This run uses the IHP SG13G2 PDK with a modified .lib file. The gates' delay, capacitance and power values were changed, so the results differ from those of the original IHP SG13G2. The other PDK files (.lef, .gds, wire RC) are unchanged.

File: config.mk
export PLATFORM = ihp-sg13g2
export DESIGN_NAME = seg7_scan_ctrl_flat
export DESIGN_NICKNAME = d
export VERILOG_FILES = /design/src/rtl/seg7_pkg.sv /design/src/rtl/seg7_scan_ctrl_if.sv /design/src/rtl/seg7_hex_enc.sv /design/src/rtl/seg7_scan_ctrl.sv /design/src/flat_wrapper.sv
export SDC_FILE = /design/constraint.sdc
export NUM_CORES = 1
export LEC_CHECK = 0
export BUFFER_PORTS_ARGS = -buffer_cell sg13g2_buf_2
export CORE_MARGIN = 35
export CORE_UTILIZATION = 45
export DETAILED_ROUTE_END_ITERATION = 7
export LIB_FILES = /design/modified/sg13g2_stdcell_typ_1p20V_25C.lib
export MAX_ROUTING_LAYER = Metal4
export SLEW_MARGIN = 10
export SYNTH_ARGS = -nofsm -noshare
export SYNTH_HDL_FRONTEND = slang
export SYNTH_SLANG_ARGS = --single-unit
File: constraint.sdc
create_clock -name clk -period 1.6 [get_ports clk]
set_input_delay 0.08 -clock clk [delete_from_list [all_inputs] [get_ports clk]]
set_output_delay 0.08 -clock clk [all_outputs]
set_load 0.02 [all_outputs]
File: src/rtl/seg7_pkg.sv
// Shared constants for the seven-segment scan controller: digit geometry
// and the active-low hex-to-cathode table, {g,f,e,d,c,b,a}.
package seg7_pkg;

  localparam int NUM_DIGITS = 8;
  localparam int DIGIT_W    = 3;

  localparam logic [6:0] SEG_BLANK = 7'h7F;

  localparam logic [6:0] HEX_SEG [16] = '{
    7'h40, 7'h79, 7'h24, 7'h30, 7'h19, 7'h12, 7'h02, 7'h78,
    7'h00, 7'h10, 7'h08, 7'h03, 7'h46, 7'h21, 7'h06, 7'h0E
  };

  typedef logic [DIGIT_W-1:0] digit_t;

endpackage

File: src/rtl/seg7_scan_ctrl_if.sv
// Control and display bus of the scan controller.
// The master drives value/load/enable; the slave drives the anode index and cathodes.
interface seg7_scan_ctrl_if;
  import seg7_pkg::*;

  logic         en;
  logic [31:0]  value_in;
  logic         load;
  logic         blank_lz;
  digit_t       digit_sel;
  logic [6:0]   seg;
  logic         commit;

  modport master (
    output en, value_in, load, blank_lz,
    input  digit_sel, seg, commit
  );

  modport slave (
    input  en, value_in, load, blank_lz,
    output digit_sel, seg, commit
  );

endinterface

File: src/rtl/seg7_hex_enc.sv
// Combinational nibble to active-low seven-segment pattern lookup.
module seg7_hex_enc
  import seg7_pkg::*;
(
  input  logic [3:0] nibble_i,
  output logic [6:0] seg_o
);

  assign seg_o = HEX_SEG[nibble_i];

endmodule

File: src/rtl/seg7_scan_ctrl.sv
// Eight-digit time-multiplexed scan controller with a tear-free display
// shadow register that only commits on frame boundaries.
module seg7_scan_ctrl
  import seg7_pkg::*;
#(
  parameter int REFRESH_DIV = 100000
) (
  input  logic              clk,
  input  logic              rstn,
  seg7_scan_ctrl_if.slave   bus
);

  localparam int                CNT_W    = (REFRESH_DIV > 2) ? $clog2(REFRESH_DIV) : 1;
  localparam logic [CNT_W-1:0]  CNT_LAST = CNT_W'(REFRESH_DIV - 1);
  localparam digit_t            IDX_LAST = digit_t'(NUM_DIGITS - 1);

  logic [CNT_W-1:0] cnt_q, cnt_d;
  digit_t           idx_q, idx_d;
  digit_t           digit_sel_q;
  logic [6:0]       seg_q, seg_d;
  logic [31:0]      disp_q, disp_d;
  logic [31:0]      pend_reg_q, pend_reg_d;
  logic             pend_q, pend_d;
  logic             commit_evt_q, commit_evt_d;
  logic             commit_q;

  logic             tick;
  logic             frame_end;
  logic             lz_blank;
  logic [4:0]       nib_sh;
  logic [31:0]      upper;
  logic [3:0]       nibble;
  logic [6:0]       hex_seg;

  assign nib_sh = {idx_q, 2'b00};
  assign nibble = disp_q[nib_sh +: 4];
  assign upper  = disp_q >> nib_sh;

  seg7_hex_enc u_hex_enc (
    .nibble_i (nibble),
    .seg_o    (hex_seg)
  );

  always_comb begin
    tick         = bus.en && (cnt_q == CNT_LAST);
    frame_end    = tick && (idx_q == IDX_LAST);
    lz_blank     = bus.blank_lz && (idx_q != '0) && (upper == '0);

    cnt_d        = cnt_q;
    idx_d        = idx_q;
    disp_d       = disp_q;
    pend_reg_d   = pend_reg_q;
    pend_d       = pend_q;
    commit_evt_d = 1'b0;

    if (bus.en) begin
      cnt_d = tick ? '0 : cnt_q + 1'b1;
    end
    if (tick) begin
      idx_d = idx_q + 1'b1;
    end

    // A load landing exactly on the boundary bypasses the shadow register.
    if (frame_end && bus.load) begin
      disp_d       = bus.value_in;
      pend_d       = 1'b0;
      commit_evt_d = 1'b1;
    end else if (frame_end && pend_q) begin
      disp_d       = pend_reg_q;
      pend_d       = 1'b0;
      commit_evt_d = 1'b1;
    end else if (bus.load) begin
      pend_reg_d   = bus.value_in;
      pend_d       = 1'b1;
    end

    seg_d = (!bus.en || lz_blank) ? SEG_BLANK : hex_seg;
  end

  // commit is delayed one stage so it lines up with the first digit-0 pattern.
  always_ff @(posedge clk) begin
    if (!rstn) begin
      cnt_q        <= '0;
      idx_q        <= '0;
      digit_sel_q  <= '0;
      seg_q        <= SEG_BLANK;
      disp_q       <= '0;
      pend_reg_q   <= '0;
      pend_q       <= 1'b0;
      commit_evt_q <= 1'b0;
      commit_q     <= 1'b0;
    end else begin
      cnt_q        <= cnt_d;
      idx_q        <= idx_d;
      digit_sel_q  <= idx_q;
      seg_q        <= seg_d;
      disp_q       <= disp_d;
      pend_reg_q   <= pend_reg_d;
      pend_q       <= pend_d;
      commit_evt_q <= commit_evt_d;
      commit_q     <= commit_evt_q;
    end
  end

  assign bus.digit_sel = digit_sel_q;
  assign bus.seg       = seg_q;
  assign bus.commit    = commit_q;

endmodule

File: src/flat_wrapper.sv
// flat-port wrapper written by rule: the top's interface ports become plain ports
module seg7_scan_ctrl_flat import seg7_pkg::*;
#(
  parameter int REFRESH_DIV = 100000
)
  (clk, rstn, bus_en, bus_value_in, bus_load, bus_blank_lz, bus_digit_sel, bus_seg, bus_commit);
  seg7_scan_ctrl_if bus_i ();
  input  logic clk;
  input  logic rstn;
  input wire logic [$bits(bus_i.en)-1:0] bus_en;
  input wire logic [$bits(bus_i.value_in)-1:0] bus_value_in;
  input wire logic [$bits(bus_i.load)-1:0] bus_load;
  input wire logic [$bits(bus_i.blank_lz)-1:0] bus_blank_lz;
  output wire logic [$bits(bus_i.digit_sel)-1:0] bus_digit_sel;
  output wire logic [$bits(bus_i.seg)-1:0] bus_seg;
  output wire logic [$bits(bus_i.commit)-1:0] bus_commit;
  assign bus_i.en = bus_en;
  assign bus_i.value_in = bus_value_in;
  assign bus_i.load = bus_load;
  assign bus_i.blank_lz = bus_blank_lz;
  assign bus_digit_sel = bus_i.digit_sel;
  assign bus_seg = bus_i.seg;
  assign bus_commit = bus_i.commit;
  seg7_scan_ctrl #(.REFRESH_DIV(REFRESH_DIV)) u_core (.clk(clk), .rstn(rstn), .bus(bus_i));
endmodule
File: ihp-sg13g2_excerpts/config.mk
# From ihp-sg13g2/config.mk (excerpt)
# A value set with ?= is a default, which the design's own settings replace.
export DONT_USE_CELLS += \
sg13g2_lgcp_1 \
sg13g2_sighold \
sg13g2_slgcp_1 \
sg13g2_dfrbp_2
export IO_PLACER_V ?= Metal2
export IO_PLACER_H ?= Metal3
export CORE_MARGIN ?= 17.5
export PLACE_DENSITY ?= 0.65
export MIN_ROUTING_LAYER    ?= Metal2
export MAX_ROUTING_LAYER    ?= Metal5
File: ihp-sg13g2_excerpts/tech.lef
# From ihp-sg13g2/lef/sg13g2_tech.lef (excerpt)
LAYER Metal1
  TYPE ROUTING ;
  DIRECTION HORIZONTAL ;
  PITCH 0.42 ;
  WIDTH 0.16 ;
END Metal1
LAYER Metal2
  TYPE ROUTING ;
  DIRECTION VERTICAL ;
  PITCH 0.48 ;
  WIDTH 0.20 ;
END Metal2
LAYER Metal3
  TYPE ROUTING ;
  DIRECTION HORIZONTAL ;
  PITCH 0.42 ;
  WIDTH 0.20 ;
END Metal3
LAYER Metal4
  TYPE ROUTING ;
  DIRECTION VERTICAL ;
  PITCH 0.48 ;
  WIDTH 0.20 ;
END Metal4
LAYER Metal5
  TYPE ROUTING ;
  DIRECTION HORIZONTAL ;
  PITCH 0.42 ;
  WIDTH 0.20 ;
END Metal5
# From ihp-sg13g2/lef/sg13g2_stdcell.lef (excerpt)
SITE CoreSite
  CLASS CORE ;
  SIZE 0.48 BY 3.78 ;
END CoreSite
File: ihp-sg13g2_excerpts/setRC.tcl
# From ihp-sg13g2/setRC.tcl (excerpt)
# Resistance in kohm and capacitance in pF, per um of wire. Final timing uses extracted values instead.
set_layer_rc -layer Metal2 -resistance 2.53519E-03 -capacitance 1.69121E-04
set_layer_rc -layer Metal3 -resistance 1.54329E-03 -capacitance 1.82832E-04
set_layer_rc -layer Metal4 -resistance 6.31424E-04 -capacitance 1.66454E-04
set_layer_rc -layer Metal5 -resistance 6.84051E-04 -capacitance 8.57431E-05
set_wire_rc -signal -resistance 2.07259E-03 -capacitance 1.73072E-04
set_wire_rc -clock -resistance 2.48603E-03 -capacitance 1.44812E-04
File: ihp-sg13g2_excerpts/modified/cells.lib
/* modified .lib (not the original values) */
/* Excerpt of the modified library that the flow read. It holds, for a selection of cell families,
   the type with the most instances after synthesis of run 1. It also covers part of the worst setup
   path after layout of run 1. Delay tables are given for some arcs of that path, cut to the rows
   and columns near its slews and loads. Where several tables fit an arc's edges, the slowest sets
   its delay; tables that set no delay on this path are left out. The other tables are samples, cut
   to their first index points. Everything else is left out. */
/* /design/modified/sg13g2_stdcell_typ_1p20V_25C.lib (modified) */
library (sg13g2_stdcell_typ_1p20V_25C) {
  delay_model : table_lookup;
  capacitive_load_unit (1,pf);
  leakage_power_unit : "1pW";
  time_unit : "1ns";
  voltage_unit : "1V";
  nom_voltage : 1.2;
  power_lut_template (POWER_7x7ds1) {
    variable_1 : input_transition_time;
    variable_2 : total_output_net_capacitance;
  }
  lu_table_template (TIMING_DELAY_7x7ds1) {
    variable_1 : input_net_transition;
    variable_2 : total_output_net_capacitance;
  }
  power_lut_template (passive_POWER_7x1ds1) {
    variable_1 : input_transition_time;
  }
  cell (sg13g2_a22oi_1) {
    area : 10.8486;
    cell_leakage_power : 86.0963;
    pin (Y) {
      direction : "output";
      function : "!((A1*A2)+(B1*B2))";
      timing () {
        related_pin : "A1";
        timing_sense : negative_unate;
        timing_type : combinational;
        cell_rise (TIMING_DELAY_7x7ds1) {
          index_1 ("0.0186, 0.0966");
          index_2 ("0.001, 0.0234");
          values ( \
            "0.0465048, 0.159573", \
            "0.0705441, 0.188216" \
          );
        }
      }
    }
    pin (A1) {
      direction : "input";
      capacitance : 0.00381744;
      rise_capacitance : 0.0037891;
      fall_capacitance : 0.00384578;
    }
    pin (A2) {
      direction : "input";
      capacitance : 0.0038077;
      rise_capacitance : 0.00387088;
      fall_capacitance : 0.00374453;
    }
    pin (B1) {
      direction : "input";
      capacitance : 0.00373658;
      rise_capacitance : 0.00390531;
      fall_capacitance : 0.00356786;
    }
    pin (B2) {
      direction : "input";
      capacitance : 0.00370893;
      rise_capacitance : 0.00378691;
      fall_capacitance : 0.00363096;
    }
  }
  cell (sg13g2_and2_1) {
    area : 9.072;
    cell_leakage_power : 116.969;
    pin (X) {
      direction : "output";
      function : "(A*B)";
      timing () {
        related_pin : "B";
        timing_sense : positive_unate;
        timing_type : combinational;
        cell_fall (TIMING_DELAY_7x7ds1) {
          index_1 ("0.0186, 0.0966");
          index_2 ("0.001, 0.0234, 0.039");
          values ( \
            "0.0792638, 0.152175, 0.197393", \
            "0.125602, 0.199972, 0.245376" \
          );
        }
      }
    }
    pin (A) {
      direction : "input";
      capacitance : 0.00292394;
      rise_capacitance : 0.00292603;
      fall_capacitance : 0.00292185;
    }
    pin (B) {
      direction : "input";
      capacitance : 0.00291654;
      rise_capacitance : 0.00297792;
      fall_capacitance : 0.00285515;
    }
  }
  cell (sg13g2_and4_1) {
    area : 14.5152;
    pin (X) {
      direction : "output";
      function : "(A*B*C*D)";
      timing () {
        related_pin : "B";
        timing_sense : positive_unate;
        timing_type : combinational;
        cell_rise (TIMING_DELAY_7x7ds1) {
          index_1 ("0.0186, 0.0966");
          index_2 ("0.001, 0.0234");
          values ( \
            "0.164582, 0.271928", \
            "0.202589, 0.310303" \
          );
        }
      }
    }
    pin (A) {
      direction : "input";
      capacitance : 0.00272524;
      rise_capacitance : 0.00270986;
      fall_capacitance : 0.00274061;
    }
    pin (B) {
      direction : "input";
      capacitance : 0.00287016;
      rise_capacitance : 0.0029098;
      fall_capacitance : 0.00283051;
    }
    pin (C) {
      direction : "input";
      capacitance : 0.00286487;
      rise_capacitance : 0.00291522;
      fall_capacitance : 0.00281452;
    }
    pin (D) {
      direction : "input";
      capacitance : 0.00287402;
      rise_capacitance : 0.00293523;
      fall_capacitance : 0.00281281;
    }
  }
  cell (sg13g2_buf_1) {
    area : 7.2576;
    cell_leakage_power : 104.801;
    pin (X) {
      direction : "output";
      function : "A";
    }
    pin (A) {
      direction : "input";
      capacitance : 0.0026029;
      rise_capacitance : 0.00263664;
      fall_capacitance : 0.00256916;
    }
  }
  cell (sg13g2_buf_8) {
    area : 23.5872;
    pin (X) {
      direction : "output";
      function : "A";
      timing () {
        related_pin : "A";
        timing_sense : positive_unate;
        timing_type : combinational;
        cell_rise (TIMING_DELAY_7x7ds1) {
          index_1 ("0.0186, 0.0966, 0.174, 0.3294");
          index_2 ("0.001, 0.1872, 0.312");
          values ( \
            "0.0402267, 0.0926719, 0.124256", \
            "0.0674485, 0.12074, 0.152217", \
            "0.0851587, 0.139864, 0.171274", \
            "0.110768, 0.168687, 0.199842" \
          );
        }
      }
    }
    pin (A) {
      direction : "input";
      capacitance : 0.00985065;
      rise_capacitance : 0.0100152;
      fall_capacitance : 0.00968613;
    }
  }
  cell (sg13g2_dfrbpq_1) {
    area : 48.9888;
    cell_leakage_power : 408.413;
    pin (Q) {
      direction : "output";
      function : "IQ";
      timing () {
        related_pin : "CLK";
        timing_sense : non_unate;
        timing_type : rising_edge;
        cell_rise (TIMING_DELAY_7x7ds1) {
          index_1 ("0.0186, 0.0966");
          index_2 ("0.001, 0.0234, 0.039");
          values ( \
            "0.148496, 0.210478, 0.251628", \
            "0.184189, 0.246717, 0.287977" \
          );
        }
      }
    }
    pin (CLK) {
      direction : "input";
      capacitance : 0.00310204;
      rise_capacitance : 0.00332567;
      fall_capacitance : 0.00284114;
      internal_power () {
        rise_power (passive_POWER_7x1ds1) {
          index_1 ("0.0186, 0.0966");
          values ( \
            "0.00983165, 0.00948784" \
          );
        }
      }
    }
    pin (D) {
      direction : "input";
      capacitance : 0.00158997;
      rise_capacitance : 0.00157867;
      fall_capacitance : 0.00160129;
    }
    pin (RESET_B) {
      direction : "input";
      capacitance : 0.00569706;
      rise_capacitance : 0.00570818;
      fall_capacitance : 0.00568779;
    }
    ff (IQ,IQN) {
      clear : "RESET_B'";
      clocked_on : "CLK";
      next_state : "D";
    }
  }
  cell (sg13g2_inv_1) {
    area : 5.4432;
    cell_leakage_power : 44.7323;
    pin (Y) {
      direction : "output";
      function : "!(A)";
      timing () {
        related_pin : "A";
        timing_sense : negative_unate;
        timing_type : combinational;
        cell_rise (TIMING_DELAY_7x7ds1) {
          index_1 ("0.0186, 0.0966");
          index_2 ("0.001, 0.0234");
          values ( \
            "0.0236494, 0.0976314", \
            "0.0458084, 0.146486" \
          );
        }
      }
    }
    pin (A) {
      direction : "input";
      capacitance : 0.00306817;
      rise_capacitance : 0.00312354;
      fall_capacitance : 0.00301281;
    }
  }
  cell (sg13g2_mux2_1) {
    area : 18.144;
    cell_leakage_power : 238.949;
    pin (X) {
      direction : "output";
      function : "(!S*A0)+(S*A1)";
      timing () {
        related_pin : "S";
        timing_sense : negative_unate;
        timing_type : combinational;
        when : "(A0 * !A1)";
        cell_fall (TIMING_DELAY_7x7ds1) {
          index_1 ("0.0186, 0.0966");
          index_2 ("0.001, 0.0234");
          values ( \
            "0.182961, 0.270183", \
            "0.227029, 0.314156" \
          );
        }
      }
      internal_power () {
        related_pin : "S";
        rise_power (POWER_7x7ds1) {
          index_1 ("0.0186, 0.0966, 0.174");
          index_2 ("0.001, 0.0234");
          values ( \
            "0.0058999, 0.00614729", \
            "0.00584053, 0.00607537", \
            "0.00582025, 0.00600907" \
          );
        }
      }
    }
    pin (A0) {
      direction : "input";
      capacitance : 0.00330885;
      rise_capacitance : 0.00335938;
      fall_capacitance : 0.00325832;
    }
    pin (A1) {
      direction : "input";
      capacitance : 0.00343269;
      rise_capacitance : 0.00348301;
      fall_capacitance : 0.00338236;
    }
    pin (S) {
      direction : "input";
      capacitance : 0.00600987;
      rise_capacitance : 0.00606494;
      fall_capacitance : 0.0059548;
    }
  }
  cell (sg13g2_nand2_1) {
    area : 7.2576;
    cell_leakage_power : 66.6214;
    pin (Y) {
      direction : "output";
      function : "!(A*B)";
      internal_power () {
        related_pin : "B";
        rise_power (POWER_7x7ds1) {
          index_1 ("0.0186, 0.0966");
          index_2 ("0.001, 0.0234, 0.039");
          values ( \
            "0.00149616, 0.00160932, 0.00159039", \
            "0.00137915, 0.00150491, 0.00150889" \
          );
        }
      }
    }
    pin (A) {
      direction : "input";
      capacitance : 0.00294365;
      rise_capacitance : 0.00298619;
      fall_capacitance : 0.0029011;
    }
    pin (B) {
      direction : "input";
      capacitance : 0.00303768;
      rise_capacitance : 0.00315795;
      fall_capacitance : 0.0029174;
    }
  }
  cell (sg13g2_nand2b_1) {
    area : 9.072;
    pin (Y) {
      direction : "output";
      function : "!(!A_N*B)";
      timing () {
        related_pin : "A_N";
        timing_sense : positive_unate;
        timing_type : combinational;
        cell_rise (TIMING_DELAY_7x7ds1) {
          index_1 ("0.0966, 0.174, 0.3294");
          index_2 ("0.001, 0.0234, 0.039");
          values ( \
            "0.0837323, 0.148455, 0.191289", \
            "0.104345, 0.169661, 0.212427", \
            "0.133391, 0.200901, 0.243581" \
          );
        }
      }
    }
    pin (A_N) {
      direction : "input";
      capacitance : 0.00228702;
      rise_capacitance : 0.00231754;
      fall_capacitance : 0.00225651;
    }
    pin (B) {
      direction : "input";
      capacitance : 0.00308588;
      rise_capacitance : 0.00320658;
      fall_capacitance : 0.00296518;
    }
  }
  cell (sg13g2_nor2_1) {
    area : 7.2576;
    cell_leakage_power : 63.0219;
    pin (Y) {
      direction : "output";
      function : "!(A+B)";
    }
    pin (A) {
      direction : "input";
      capacitance : 0.00273661;
      rise_capacitance : 0.00271096;
      fall_capacitance : 0.00276226;
    }
    pin (B) {
      direction : "input";
      capacitance : 0.00262715;
      rise_capacitance : 0.00269349;
      fall_capacitance : 0.00256081;
    }
  }
  cell (sg13g2_nor4_2) {
    area : 21.7728;
    pin (Y) {
      direction : "output";
      function : "!(A+B+C+D)";
      timing () {
        related_pin : "A";
        timing_sense : negative_unate;
        timing_type : combinational;
        cell_rise (TIMING_DELAY_7x7ds1) {
          index_1 ("0.0966, 0.174");
          index_2 ("0.001, 0.0468, 0.078");
          values ( \
            "0.122994, 0.370908, 0.537446", \
            "0.137983, 0.388489, 0.555215" \
          );
        }
      }
    }
    pin (A) {
      direction : "input";
      capacitance : 0.00518299;
      rise_capacitance : 0.00512312;
      fall_capacitance : 0.00524286;
    }
    pin (B) {
      direction : "input";
      capacitance : 0.00514544;
      rise_capacitance : 0.00512983;
      fall_capacitance : 0.00516105;
    }
    pin (C) {
      direction : "input";
      capacitance : 0.00510485;
      rise_capacitance : 0.00513014;
      fall_capacitance : 0.00507957;
    }
    pin (D) {
      direction : "input";
      capacitance : 0.00498057;
      rise_capacitance : 0.00514681;
      fall_capacitance : 0.00481433;
    }
  }
  cell (sg13g2_o21ai_1) {
    area : 9.072;
    cell_leakage_power : 164.632;
    pin (Y) {
      direction : "output";
      function : "!((A1+A2)*B1)";
      timing () {
        related_pin : "A1";
        timing_sense : negative_unate;
        timing_type : combinational;
        cell_rise (TIMING_DELAY_7x7ds1) {
          index_1 ("0.0186, 0.0966, 0.174");
          index_2 ("0.001, 0.0234, 0.039");
          values ( \
            "0.0588205, 0.196792, 0.291266", \
            "0.0839065, 0.225308, 0.320031", \
            "0.100218, 0.249713, 0.344783" \
          );
        }
      }
    }
    pin (A1) {
      direction : "input";
      capacitance : 0.00374242;
      rise_capacitance : 0.00384524;
      fall_capacitance : 0.0036396;
    }
    pin (A2) {
      direction : "input";
      capacitance : 0.00370807;
      rise_capacitance : 0.00391557;
      fall_capacitance : 0.00350056;
    }
    pin (B1) {
      direction : "input";
      capacitance : 0.00356269;
      rise_capacitance : 0.00366258;
      fall_capacitance : 0.0034628;
    }
  }
  cell (sg13g2_or3_1) {
    area : 12.7008;
    cell_leakage_power : 154.842;
    pin (X) {
      direction : "output";
      function : "(A+B+C)";
      timing () {
        related_pin : "A";
        timing_sense : positive_unate;
        timing_type : combinational;
        cell_rise (TIMING_DELAY_7x7ds1) {
          index_1 ("0.0186, 0.0966, 0.174");
          index_2 ("0.001, 0.0234");
          values ( \
            "0.0464806, 0.0951818", \
            "0.0759182, 0.124903", \
            "0.0959321, 0.145704" \
          );
        }
      }
    }
    pin (A) {
      direction : "input";
      capacitance : 0.00264611;
      rise_capacitance : 0.00265691;
      fall_capacitance : 0.00263533;
    }
    pin (B) {
      direction : "input";
      capacitance : 0.00257818;
      rise_capacitance : 0.00261567;
      fall_capacitance : 0.0025407;
    }
    pin (C) {
      direction : "input";
      capacitance : 0.00245114;
      rise_capacitance : 0.00254938;
      fall_capacitance : 0.00235292;
    }
  }
  cell (sg13g2_tiehi) {
    area : 7.2576;
    cell_leakage_power : 52.8402;
    pin (L_HI) {
      direction : "output";
      function : "1";
    }
  }
  cell (sg13g2_xnor2_1) {
    area : 14.5152;
    cell_leakage_power : 148.023;
    pin (Y) {
      direction : "output";
      function : "!(A^B)";
      timing () {
        related_pin : "A";
        timing_sense : non_unate;
        timing_type : combinational;
        cell_rise (TIMING_DELAY_7x7ds1) {
          index_1 ("0.0186, 0.0966, 0.174");
          index_2 ("0.001, 0.0234, 0.039");
          values ( \
            "0.0516763, 0.177094, 0.26253", \
            "0.0778409, 0.207654, 0.293435", \
            "0.0940948, 0.234049, 0.320571" \
          );
        }
      }
    }
    pin (A) {
      direction : "input";
      capacitance : 0.00708346;
      rise_capacitance : 0.00712527;
      fall_capacitance : 0.00704164;
    }
    pin (B) {
      direction : "input";
      capacitance : 0.00641127;
      rise_capacitance : 0.00643811;
      fall_capacitance : 0.00638443;
    }
  }
}
Results with the modified .lib:
# [The excerpt's cells in the synthesized netlist of run 1]
[synth_cells_by_type] cell_type="dfrbpq_1" n=97 total_area_um2=4751.9
[synth_cells_by_type] cell_type="nand2_1" n=48 total_area_um2=348.4
[synth_cells_by_type] cell_type="mux2_1" n=45 total_area_um2=816.5
[synth_cells_by_type] cell_type="o21ai_1" n=38 total_area_um2=344.7
[synth_cells_by_type] cell_type="and2_1" n=36 total_area_um2=326.6
[synth_cells_by_type] cell_type="nor2_1" n=33 total_area_um2=239.5
[synth_cells_by_type] cell_type="a22oi_1" n=32 total_area_um2=347.2
[synth_cells_by_type] cell_type="buf_1" n=24 total_area_um2=174.2
[synth_cells_by_type] cell_type="xnor2_1" n=11 total_area_um2=159.7
[synth_cells_by_type] cell_type="inv_1" n=9 total_area_um2=49.0
[synth_cells_by_type] cell_type="or3_1" n=6 total_area_um2=76.2
[synth_cells_by_type] cell_type="nand2b_1" n=6 total_area_um2=54.4
[synth_cells_by_type] cell_type="buf_8" n=4 total_area_um2=94.3
[synth_cells_by_type] cell_type="nor4_2" n=1 total_area_um2=21.8
[synth_cells_by_type] cell_type="and4_1" n=1 total_area_um2=14.5
[synth_cells_by_type] cell_type="tiehi" n=1 total_area_um2=7.3
[synth_cells_by_type] cell_type="other types (16)" n=77 total_area_um2=1008.8
[synth_cells_by_type] cell_type="total" n=469 total_area_um2=8834.9

# [Cell delays on the worst setup path of the routed design of run 1]
# Loads are pin plus wire capacitance. Wire resistance can move a delay away from a plain table lookup.
[layout_launch] kind="register to register" launch_clk_at_ns=0.2241
[layout_path_arcs] cell_type="dfrbpq_1" arc="CLK -> Q" edge_in_out="rise -> rise" wire_delay_in_ns=0.0000 input_slew_ns=0.0203 output_load_pF=0.0200 cell_delay_ns=0.2018
[layout_path_arcs] cell_type="and4_1" arc="B -> X" edge_in_out="rise -> rise" wire_delay_in_ns=0.0001 input_slew_ns=0.0841 output_load_pF=0.0068 cell_delay_ns=0.2244
[layout_path_arcs] cell_type="nand3_1" arc="C -> Y" edge_in_out="rise -> fall" wire_delay_in_ns=0.0000 input_slew_ns=0.0670 output_load_pF=0.0109 cell_delay_ns=0.1315
[layout_path_arcs] cell_type="nor4_2" arc="A -> Y" edge_in_out="fall -> rise" wire_delay_in_ns=0.0001 input_slew_ns=0.1192 output_load_pF=0.0079 cell_delay_ns=0.1648
[layout_path_arcs] cell_type="nand2b_1" arc="A_N -> Y" edge_in_out="rise -> rise" wire_delay_in_ns=0.0001 input_slew_ns=0.1211 output_load_pF=0.0077 cell_delay_ns=0.1097
[layout_path_arcs] cell_type="buf_2" arc="A -> X" edge_in_out="rise -> rise" wire_delay_in_ns=0.0000 input_slew_ns=0.0464 output_load_pF=0.0747 cell_delay_ns=0.1277
[layout_path_arcs] cell_type="buf_8" arc="A -> X" edge_in_out="rise -> rise" wire_delay_in_ns=0.0021 input_slew_ns=0.1139 output_load_pF=0.0626 cell_delay_ns=0.0882
[layout_path_arcs] cell_type="mux2_1" arc="S -> X" edge_in_out="rise -> fall" wire_delay_in_ns=0.0020 input_slew_ns=0.0335 output_load_pF=0.0046 cell_delay_ns=0.2052
[layout_path_arcs] cell_type="and2_1" arc="B -> X" edge_in_out="fall -> fall" wire_delay_in_ns=0.0000 input_slew_ns=0.0517 output_load_pF=0.0036 cell_delay_ns=0.1074
[layout_capture] arrival_time_ns=1.5894 required_time_ns=1.7099 setup_slack_ns=0.1205

Results with the modified .lib:
==> out/summary.txt, run 1 <==
status - finished with violations
failing checks - fanout limit
Skew-Pair Late Insertion Delay - 0.23 ns
HP Class - input pin to flop
Worst Reg2Reg Path Length in Cells - 8
syn avg cell area - 18.8 um^2
share of post-route cells with drive strength above 1 - 12.2%
first-pass GRT wire length - 24800 um
Root Buffer - buf_8
DP HPWL - 12400 um
Core Area - 19000 um^2
Power Total - 5010 uW
GRT Overall Usage - 6.67%
Hold Violations, Final - 0
worst r2r src - u_core.cnt_q[0]
Tcrit/Tclk final - 92.5%
routability cong. - 0.613
#FFs+latches synth - 97
top cell type by total area after synthesis - dfrbpq_1
Worst R2R Setup Slack - 0.12 ns
Initial Utilization - 46.5%
most common cell in the synthesized netlist - dfrbpq_1
hold_sp - bus_value_in[31]
Initial DRC Count - 139
# setup viols final - 0
number of global-route vias before repair - 3895
crit-path cells - and4_1 > nand3_1 > nor4_2 > nand2b_1 > buf_2 > buf_8 > mux2_1 > and2_1
Port Buffers - 47
largest net degree at the start of global routing - 17
Data required, critical path - 1.71 ns
post-synthesis cell count - 469
Worst Max-Slew Pin Slew - 0.327 ns
final core utilization - 57.1%
f_max - 676 MHz
Slew Viols, Final - 0
vias per cell - 5.53
share of the synthesized area in the top cell type - 53.8%
DRC - 0
Vias - 3642
Max Cap Viol - 0
tap cells - 0
Synth Warn # - 1
Antenna Cells - 0
P&R area growth vs syn - 22.9%
critical path's largest stage delay - 0.22 ns
TritonCTS clock tree - built
Clock Skews - 0.0106 ns
# placed instances - 625
max-fanout violation count - 1
Worst Hold Depth - 3
Synth Cell Area - 8840 um^2
Clock Sinks - 97
worst path buffer plus inverter count - 2
Worst Path Arrival - 1.59 ns
setup_tns - 0 ns
H-Tree Level Count - 4
Ports - 48
average routed wire per standard cell - 23.9 um
R2R Path End - u_core.pend_reg_q[15]
Post-synth top cells - dfrbpq_1, nand2_1, mux2_1, o21ai_1, and2_1
mux contribution to synthesized area - 11.8%
antenna violations before repair - 0
combinational family with the most area after synthesis - simple AND/OR/NAND/NOR gates
Pleak - 0.515 uW
ys flop type - dfrbpq_1
RSZ-0062 raised after global routing - false
peak supply drop - 4.13 mV
Pre-Repair DR Iteration Count - 4
Compound-Gate Fraction of Synth Area - 8.92%
Routed Wire Length - 15700 um
Layout Cells excl Fill - 658
remaining global-route overflow - 0
Rows - 36
Seq/Total Area, Yosys - 53.8%
Critical Path Start Type - flop
Synth cell types - 32
post-layout min period - 1.48 ns
clock tree buffer depth - 2
Hold Path Sink - u_core.disp_q[31]
critical path's top delay family - simple AND/OR/NAND/NOR gates
Setup CP Type - flop to flop
slew margin rel. - 86.9%
Final ANT Viol Nets - 0
main area contributors after synthesis - dfrbpq_1, mux2_1, nand2_1
Die W - 210 um
peak fanout along the critical path - 8
clock-pin transition on the worst setup and hold timing paths - 0.02 ns
die area - 44200 um^2
Slowest-stage cell, CP - and4_1
P per Cell Area - 462 nW/um^2
total CTS buffers - 17
fin nets - 682
post-synthesis simple-gate area fraction - 17.4%
Worst setup EP type - flop
xor and xnor area share after synthesis - 3.12%
die height - 210 um
-- registers in the layout, summed over array words and instances, names as in the netlist, 3 cells and up --
name                  flops
u_core.disp_q            32
u_core.pend_reg_q        32
u_core.cnt_q             17
u_core.bus.seg            7
u_core.bus.digit_sel      3
u_core.idx_q              3
-- placed cells by master (no fill, tap or decap), types with 9 or more instances in the layout --
cell type and count:
nor3_1 9, nand3_1 12, o21ai_1 38, a21oi_1 9, buf_16 16, inv_1 24, buf_1 37, nand2_1 48
nor2_1 32, buf_2 52, mux2_1 45, a22oi_1 32, and2_1 36, dfrbpq_1 97, xnor2_1 11, tiehi 97
-- metal layers --
metal,track usage [%],routed length [um],vias up
Metal1,-,-,1987
Metal2,12.2,8710,1612
Metal3,7.56,6830,43
Metal4,0,194,0
Metal5,-,0,-
-- worst max-delay path by stage --
stage               cells after the start       startpoint               endpoint
finish                                  8  u_core.cnt_q[0]  u_core.pend_reg_q[15]
floorplan                               9  u_core.cnt_q[0]  u_core.pend_reg_q[10]
detailed placement                      8  u_core.idx_q[1]      u_core.bus.seg[1]
global route                            8  u_core.idx_q[1]      u_core.bus.seg[1]
CTS                                     8  u_core.idx_q[1]      u_core.bus.seg[1]
global placement                        8  u_core.idx_q[1]      u_core.bus.seg[1]
-- cell type report --
type / count / area, um^2
Timing Repair Buffer: 97 / 875
Sequential cell: 97 / 4750
Fill cell: 1029 / 8150
Tie cell: 97 / 704
Inverter: 9 / 49.0
Multi-Input combinational cell: 326 / 3650
Clock buffer: 17 / 749
Clock inverter: 15 / 81.6
-- tightest hold or removal path, cell delays in order --
cell and delay [ns]:
buf_2 0.05, a21oi_1 0.06, o21ai_1 0.04
-- logic make-up (layout without fill, tap and decap cells) --
logic type                Yosys count  after routing
AOI/OAI and AO/OA                  80             80
xor gates and xnor gates           19             19
buffers and inverters              45            138
DFF                                97             97
muxes                              51             51
other                               1             97
and+or+nand+nor                   176            176
-- timing repair --
item,CTS,global route
setup buffers,0,1
gates resized for setup,0,4
endpoints found under the setup margin,0,7
hold buffers,0,0
-- metrics by stage --
step	area [um^2]	hold WS, ns	setup WS (ns)
2_1_floorplan	9530	0.192	0.180
3_3_place_gp	10000	0.268	0.0935
3_5_place_dp	10000	0.264	0.0652
4_1_cts	10800	0.0370	0.0615
5_1_grt	10900	0.0172	0.000610
6_report	10900	0.0423	0.120
-- power breakdown --
group          total, uW  switching [uW]  internal, uW
registers           3000            22.5          2980
logic                228             145          82.7
clock network       1780             827           956
total               5010             994          4020
Power figures use the tool's default switching activity.
==> run 2, diff against run 1 <==
REMOVE_ABC_BUFFERS = 1   (was unset)
Results with the modified .lib:
==> run 2 against run 1 <==
The flow still finishes with violations (fanout limit). Global-route usage barely moved. Cell area fell by 0.27%. Final cell count rose by 0.61%. First-iteration DRC count fell by 10%. Die area did not move.
==> out/summary.txt, run 2 (same netlist as run 1, synthesis figures left out) <==
antenna violations before repair - 0
number of global-route vias before repair - 3994
Data required, critical path - 1.71 ns
Pre-Repair DR Iteration Count - 4
status - finished with violations
end point of the critical path - u_core.pend_reg_q[6]
Slew Viols, Final - 0
Hold Violations, Final - 0
Port Buffers - 47
WHS - 0.0604 ns
share of post-route cells with drive strength above 1 - 11.0%
Tcrit/Tclk final - 93.3%
slew margin rel. - 83.0%
Clock Sinks - 97
Die W - 210 um
crit-path cells - and4_1 > nand3_1 > nor4_2 > nand2b_1 > buf_2 > buf_1 > mux2_1 > and2_1
Max Cap Viol - 0
Skew-Pair Late Insertion Delay - 0.22 ns
routability cong. - 0.616
peak fanout along the critical path - 7
f_max - 670 MHz
Layout Cells excl Fill - 662
Final Cell Area - 10800 um^2
wire length on Metal4 - 101 um
# placed instances - 627
Metal3 WL post-DR - 7070 um
Vias - 3624
P per Cell Area - 462 nW/um^2
worst setup path startpoint - u_core.cnt_q[1]
Critical Path Start Type - flop
most frequent cells in the layout - dfrbpq_1, tiehi, buf_2
Core Area - 19000 um^2
first-pass GRT wire length - 24900 um
HP Class - input pin to flop
peak supply drop - 3.81 mV
R2R Path End - u_core.pend_reg_q[6]
P&R area growth vs syn - 22.6%
post-layout min period - 1.49 ns
Antenna Cells - 0
Ports - 48
Routed Wire Length - 15500 um
Initial DRC Count - 125
average routed wire per standard cell - 23.5 um
# setup viols final - 0
Metal2 wire length - 8380 um
final core utilization - 57.0%
total CTS buffers - 17
H-Tree Level Count - 4
largest net degree at the start of global routing - 17
failing checks - fanout limit
critical path's largest stage delay - 0.24 ns
Rows - 36
max-fanout violation count - 1
fin nets - 686
Root Buffer - buf_8
Worst setup EP type - flop
Slowest-stage cell, CP - and4_1
Worst R2R Setup Slack - 0.11 ns
Area after DPL - 9970 um^2
Worst Reg2Reg Path Length in Cells - 8
Pleak - 0.512 uW
die height - 210 um
tap cells - 0
Clock Skews - 0.00516 ns
GRT Overall Usage - 6.62%
Initial Utilization - 46.5%
clock-pin transition on the worst setup and hold timing paths - 0.02 ns
DRC - 0
DP HPWL - 12100 um
top flop regs - u_core.disp_q (32), u_core.pend_reg_q (32), u_core.cnt_q (17)
Worst Path Arrival - 1.60 ns
Setup CP Type - flop to flop
remaining global-route overflow - 0
Worst Max-Slew Pin Slew - 0.426 ns
TritonCTS clock tree - built
vias per cell - 5.47
die area - 44200 um^2
Final ANT Viol Nets - 0
worst r2r src - u_core.cnt_q[1]
clock tree buffer depth - 2
[run 2: cell count changes in the layout (fill, tap and decap cells not counted)]
cell	previous run	this run
buf_1	37	48
buf_4	6	3
buf_2	52	50
buf_8	3	1
[run 2: what timing repair did]
item,4_1_cts,5_1_grt
gates resized for setup,0,3
hold endpoints to repair,0,0
hold buffers,0,0
setup buffers,0,3
endpoints found under the setup margin,0,27
[run 2: how the worst min path moves through the flow]
stage / startpoint / endpoint / cells after the start
2_1_floorplan: rstn / u_core.bus.commit / 1
3_3_place_gp: u_core.commit_evt_q / u_core.bus.commit / 1
3_5_place_dp: u_core.disp_q[5] / u_core.disp_q[5] / 2
4_1_cts: bus_en / u_core.cnt_q[0] / 3
5_1_grt: bus_value_in[14] / u_core.disp_q[14] / 3
6_report: bus_value_in[14] / u_core.disp_q[14] / 3
[run 2: area by class of cell]
class                           instances  area (um^2)
Sequential cell                        97         4750
Timing Repair Buffer                  101          846
Fill cell                            1046         8180
Tie cell                               97          704
Multi-Input combinational cell        326         3650
Inverter                                9         49.0
Clock buffer                           17          749
Clock inverter                         15         81.6
[run 2: per-layer routing]
layer	global-route usage, %	up-vias	share of wire, %
Metal5	-	-	0
Metal4	0	0	0.65
Metal3	8.05	31	45
Metal2	11.4	1594	54
Metal1	-	1999	-
[run 2: report_power, final]
group / switching (uW) / total [uW] / internal, uW
Clock: 813 / 1770 / 955
Sequential: 22.4 / 3000 / 2980
Combinational: 145 / 226 / 80.8
[run 2: stage by stage]
stage                     power [uW]  setup slack, ns  setup TNS (ns)
final                           5000            0.107               0
after global routing            5160         -0.00644         -0.0160
after CTS                       5050           0.0180               0
after global placement          3240           0.0843               0
after floorplan                 3150           -0.420          -17.32
after detailed placement        3250           0.0226               0
[run 2: worst max-delay path: cells and delay by family (launching register included)]
family / cells / cell delay [ns]
and+or+nand+nor: 5 / 0.74
buffers and inverters: 2 / 0.23
muxes: 1 / 0.22
DFF: 1 / 0.19
==> run 3, diff against run 2 <==
CORE_UTILIZATION = 39   (was 45)
GPL_TIMING_DRIVEN = 0   (was unset)
HOLD_SLACK_MARGIN = 0.1   (was unset)
Results with the modified .lib:
==> run 3 against run 2 <==
The flow still finishes with violations (fanout limit). Sequential power hardly changed. Clock-buffer cell count unchanged. Non-clock buffer count rose by 36. Setup slack worse by 0.025 ns. Utilization down 4.9 points. Wire length grew 9.2%. Sequential share of layout area decreased by 2.6 points. Largest cell class unchanged. Highest routed layer unchanged.
==> out/summary.txt, run 3 (same netlist as run 1, synthesis figures left out) <==
Antenna Cells - 0
Root Buffer - buf_8
routability cong. - 0.608
Metal3 WL post-DR - 7100 um
die height - 221 um
area of the multi-input gates - 3670 um^2
f_max - 659 MHz
Final ANT Viol Nets - 0
Die W - 221 um
clock tree buffer depth - 2
largest net degree at the start of global routing - 17
H-Tree Level Count - 4
Ports - 48
vias per cell - 5.48
most used cell, CP - buf_8
P&R area growth vs syn - 30.5%
Port Buffers - 47
Pre-Repair DR Iteration Count - 4
Clock Skews - 0.00657 ns
worst r2r src - u_core.cnt_q[2]
P per Cell Area - 438 nW/um^2
first-pass GRT wire length - 26500 um
WHS - 0.127 ns
# setup viols final - 0
Initial Utilization - 39.9%
# fillers - 1241
Tcrit/Tclk final - 94.9%
Vias - 3824
Max Cap Viol - 0
status - finished with violations
top flop regs - u_core.disp_q (32), u_core.pend_reg_q (32), u_core.cnt_q (17)
TritonCTS clock tree - built
max-fanout violation count - 1
Worst Reg2Reg Path Length in Cells - 9
Skew-Pair Late Insertion Delay - 0.22 ns
Setup CP Type - flop to flop
Worst R2R Setup Slack - 0.08 ns
Worst setup EP type - flop
tap cells - 0
most frequent cells in the layout - tiehi, dfrbpq_1, buf_2
clock-pin transition on the worst setup and hold timing paths - 0.02 ns
Clock Sinks - 97
peak fanout along the critical path - 8
Pleak - 0.667 uW
remaining global-route overflow - 0
Metal2 wire length - 9520 um
dpl ws - -0.466 ns
antenna violations before repair - 0
Hold Path Sink - u_core.disp_q[29]
Initial DRC Count - 154
Worst Path Arrival - 1.62 ns
fin nets - 722
hold_sp - bus_value_in[29]
Data required, critical path - 1.70 ns
GRT Overall Usage - 6.42%
die area - 48600 um^2
critical path's largest stage delay - 0.26 ns
number of global-route vias before repair - 4040
crit-path cells - and4_2 > nand3_1 > nor4_2 > nand2b_1 > buf_4 > buf_8 > buf_8 > mux2_1 > and2_1
Worst Max-Slew Pin Slew - 0.210 ns
average routed wire per standard cell - 24.3 um
DRC - 0
slew margin rel. - 91.6%
peak supply drop - 10.7 mV
R2R Path End - u_core.pend_reg_q[1]
Hold Violations, Final - 0
Core Area - 22100 um^2
Rows - 39
total CTS buffers - 17
Slew Viols, Final - 0
failing checks - fanout limit
final worst setup slack - 0.0822 ns
Slowest-stage cell, CP - and4_2
HP Class - input pin to flop
Routed Wire Length - 17000 um
commonest non-fill, non-tap cell in the layout - tiehi
share of post-route cells with drive strength above 1 - 13.3%
Worst Hold Depth - 3
Critical Path Start Type - flop
wire length on Metal4 - 363 um
register area - 4760 um^2
post-layout min period - 1.52 ns
final core utilization - 52.1%
DP HPWL - 13000 um
run 3: cell count changes in the layout (fill, tap and decap cells not counted), sizes merged:
cell	delta
buf	+3
dlygate4sd3	+33
run 3: layout make-up:
cell class	count	area share [%]
Clock buffer	17	6.50
Clock inverter	15	0.708
Inverter	9	0.425
Multi-Input combinational cell	326	31.8
Sequential cell	97	41.3
Tie cell	97	6.11
Timing Repair Buffer	137	13.2
run 3: stage by stage:
stage          cells  instance area [um^2]  power (uW)  TNS (ns)
2_1_floorplan    529                  9150        3150    -17.32
3_3_place_gp     576                  9580        3230    -50.32
3_5_place_dp     617                  9870        3250    -12.85
4_1_cts          687                 11400        5080         0
5_1_grt          698                 11500        5210  -0.00473
6_report         698                 11500        5050         0
run 3: routing by layer:
metal	track usage [%]	vias up	share of wire, %
Metal1	-	2075	-
Metal2	11.9	1680	56
Metal3	7.03	69	42
Metal4	0.178	0	2.1
Metal5	-	-	0
run 3: where the power goes:
group	switching, uW	internal, uW	total, uW
sequential	21.9	2980	3010
clock	817	954	1770
combinational	160	113	274
run 3: worst max-delay path, delay by kind of cell, from the launching register on:
kind                   cells  cell delay [ns]
buffers and inverters      3             0.22
flip-flops                 1             0.18
AND/OR/NAND/NOR            5             0.78
multiplexers               1             0.21
run 3: worst max path at each step:
stage / start / end / cells after the start
2_1_floorplan: u_core.cnt_q[0] / u_core.pend_reg_q[0] / 6
3_3_place_gp: u_core.idx_q[1] / u_core.pend_reg_q[30] / 5
3_5_place_dp: u_core.cnt_q[1] / u_core.pend_reg_q[19] / 9
4_1_cts: u_core.cnt_q[0] / u_core.pend_reg_q[1] / 9
5_1_grt: u_core.idx_q[1] / u_core.bus.seg[1] / 10
6_report: u_core.cnt_q[2] / u_core.pend_reg_q[1] / 9
run 3: what timing repair did:
item / CTS / global route
setup endpoints to repair: 47 / 25
setup buffers: 5 / 11
cloned: 0 / 0
hold buffers: 33 / 0
endpoints found under the hold margin: 32 / 0
gates resized for setup: 20 / 21
pin swaps: 3 / 6
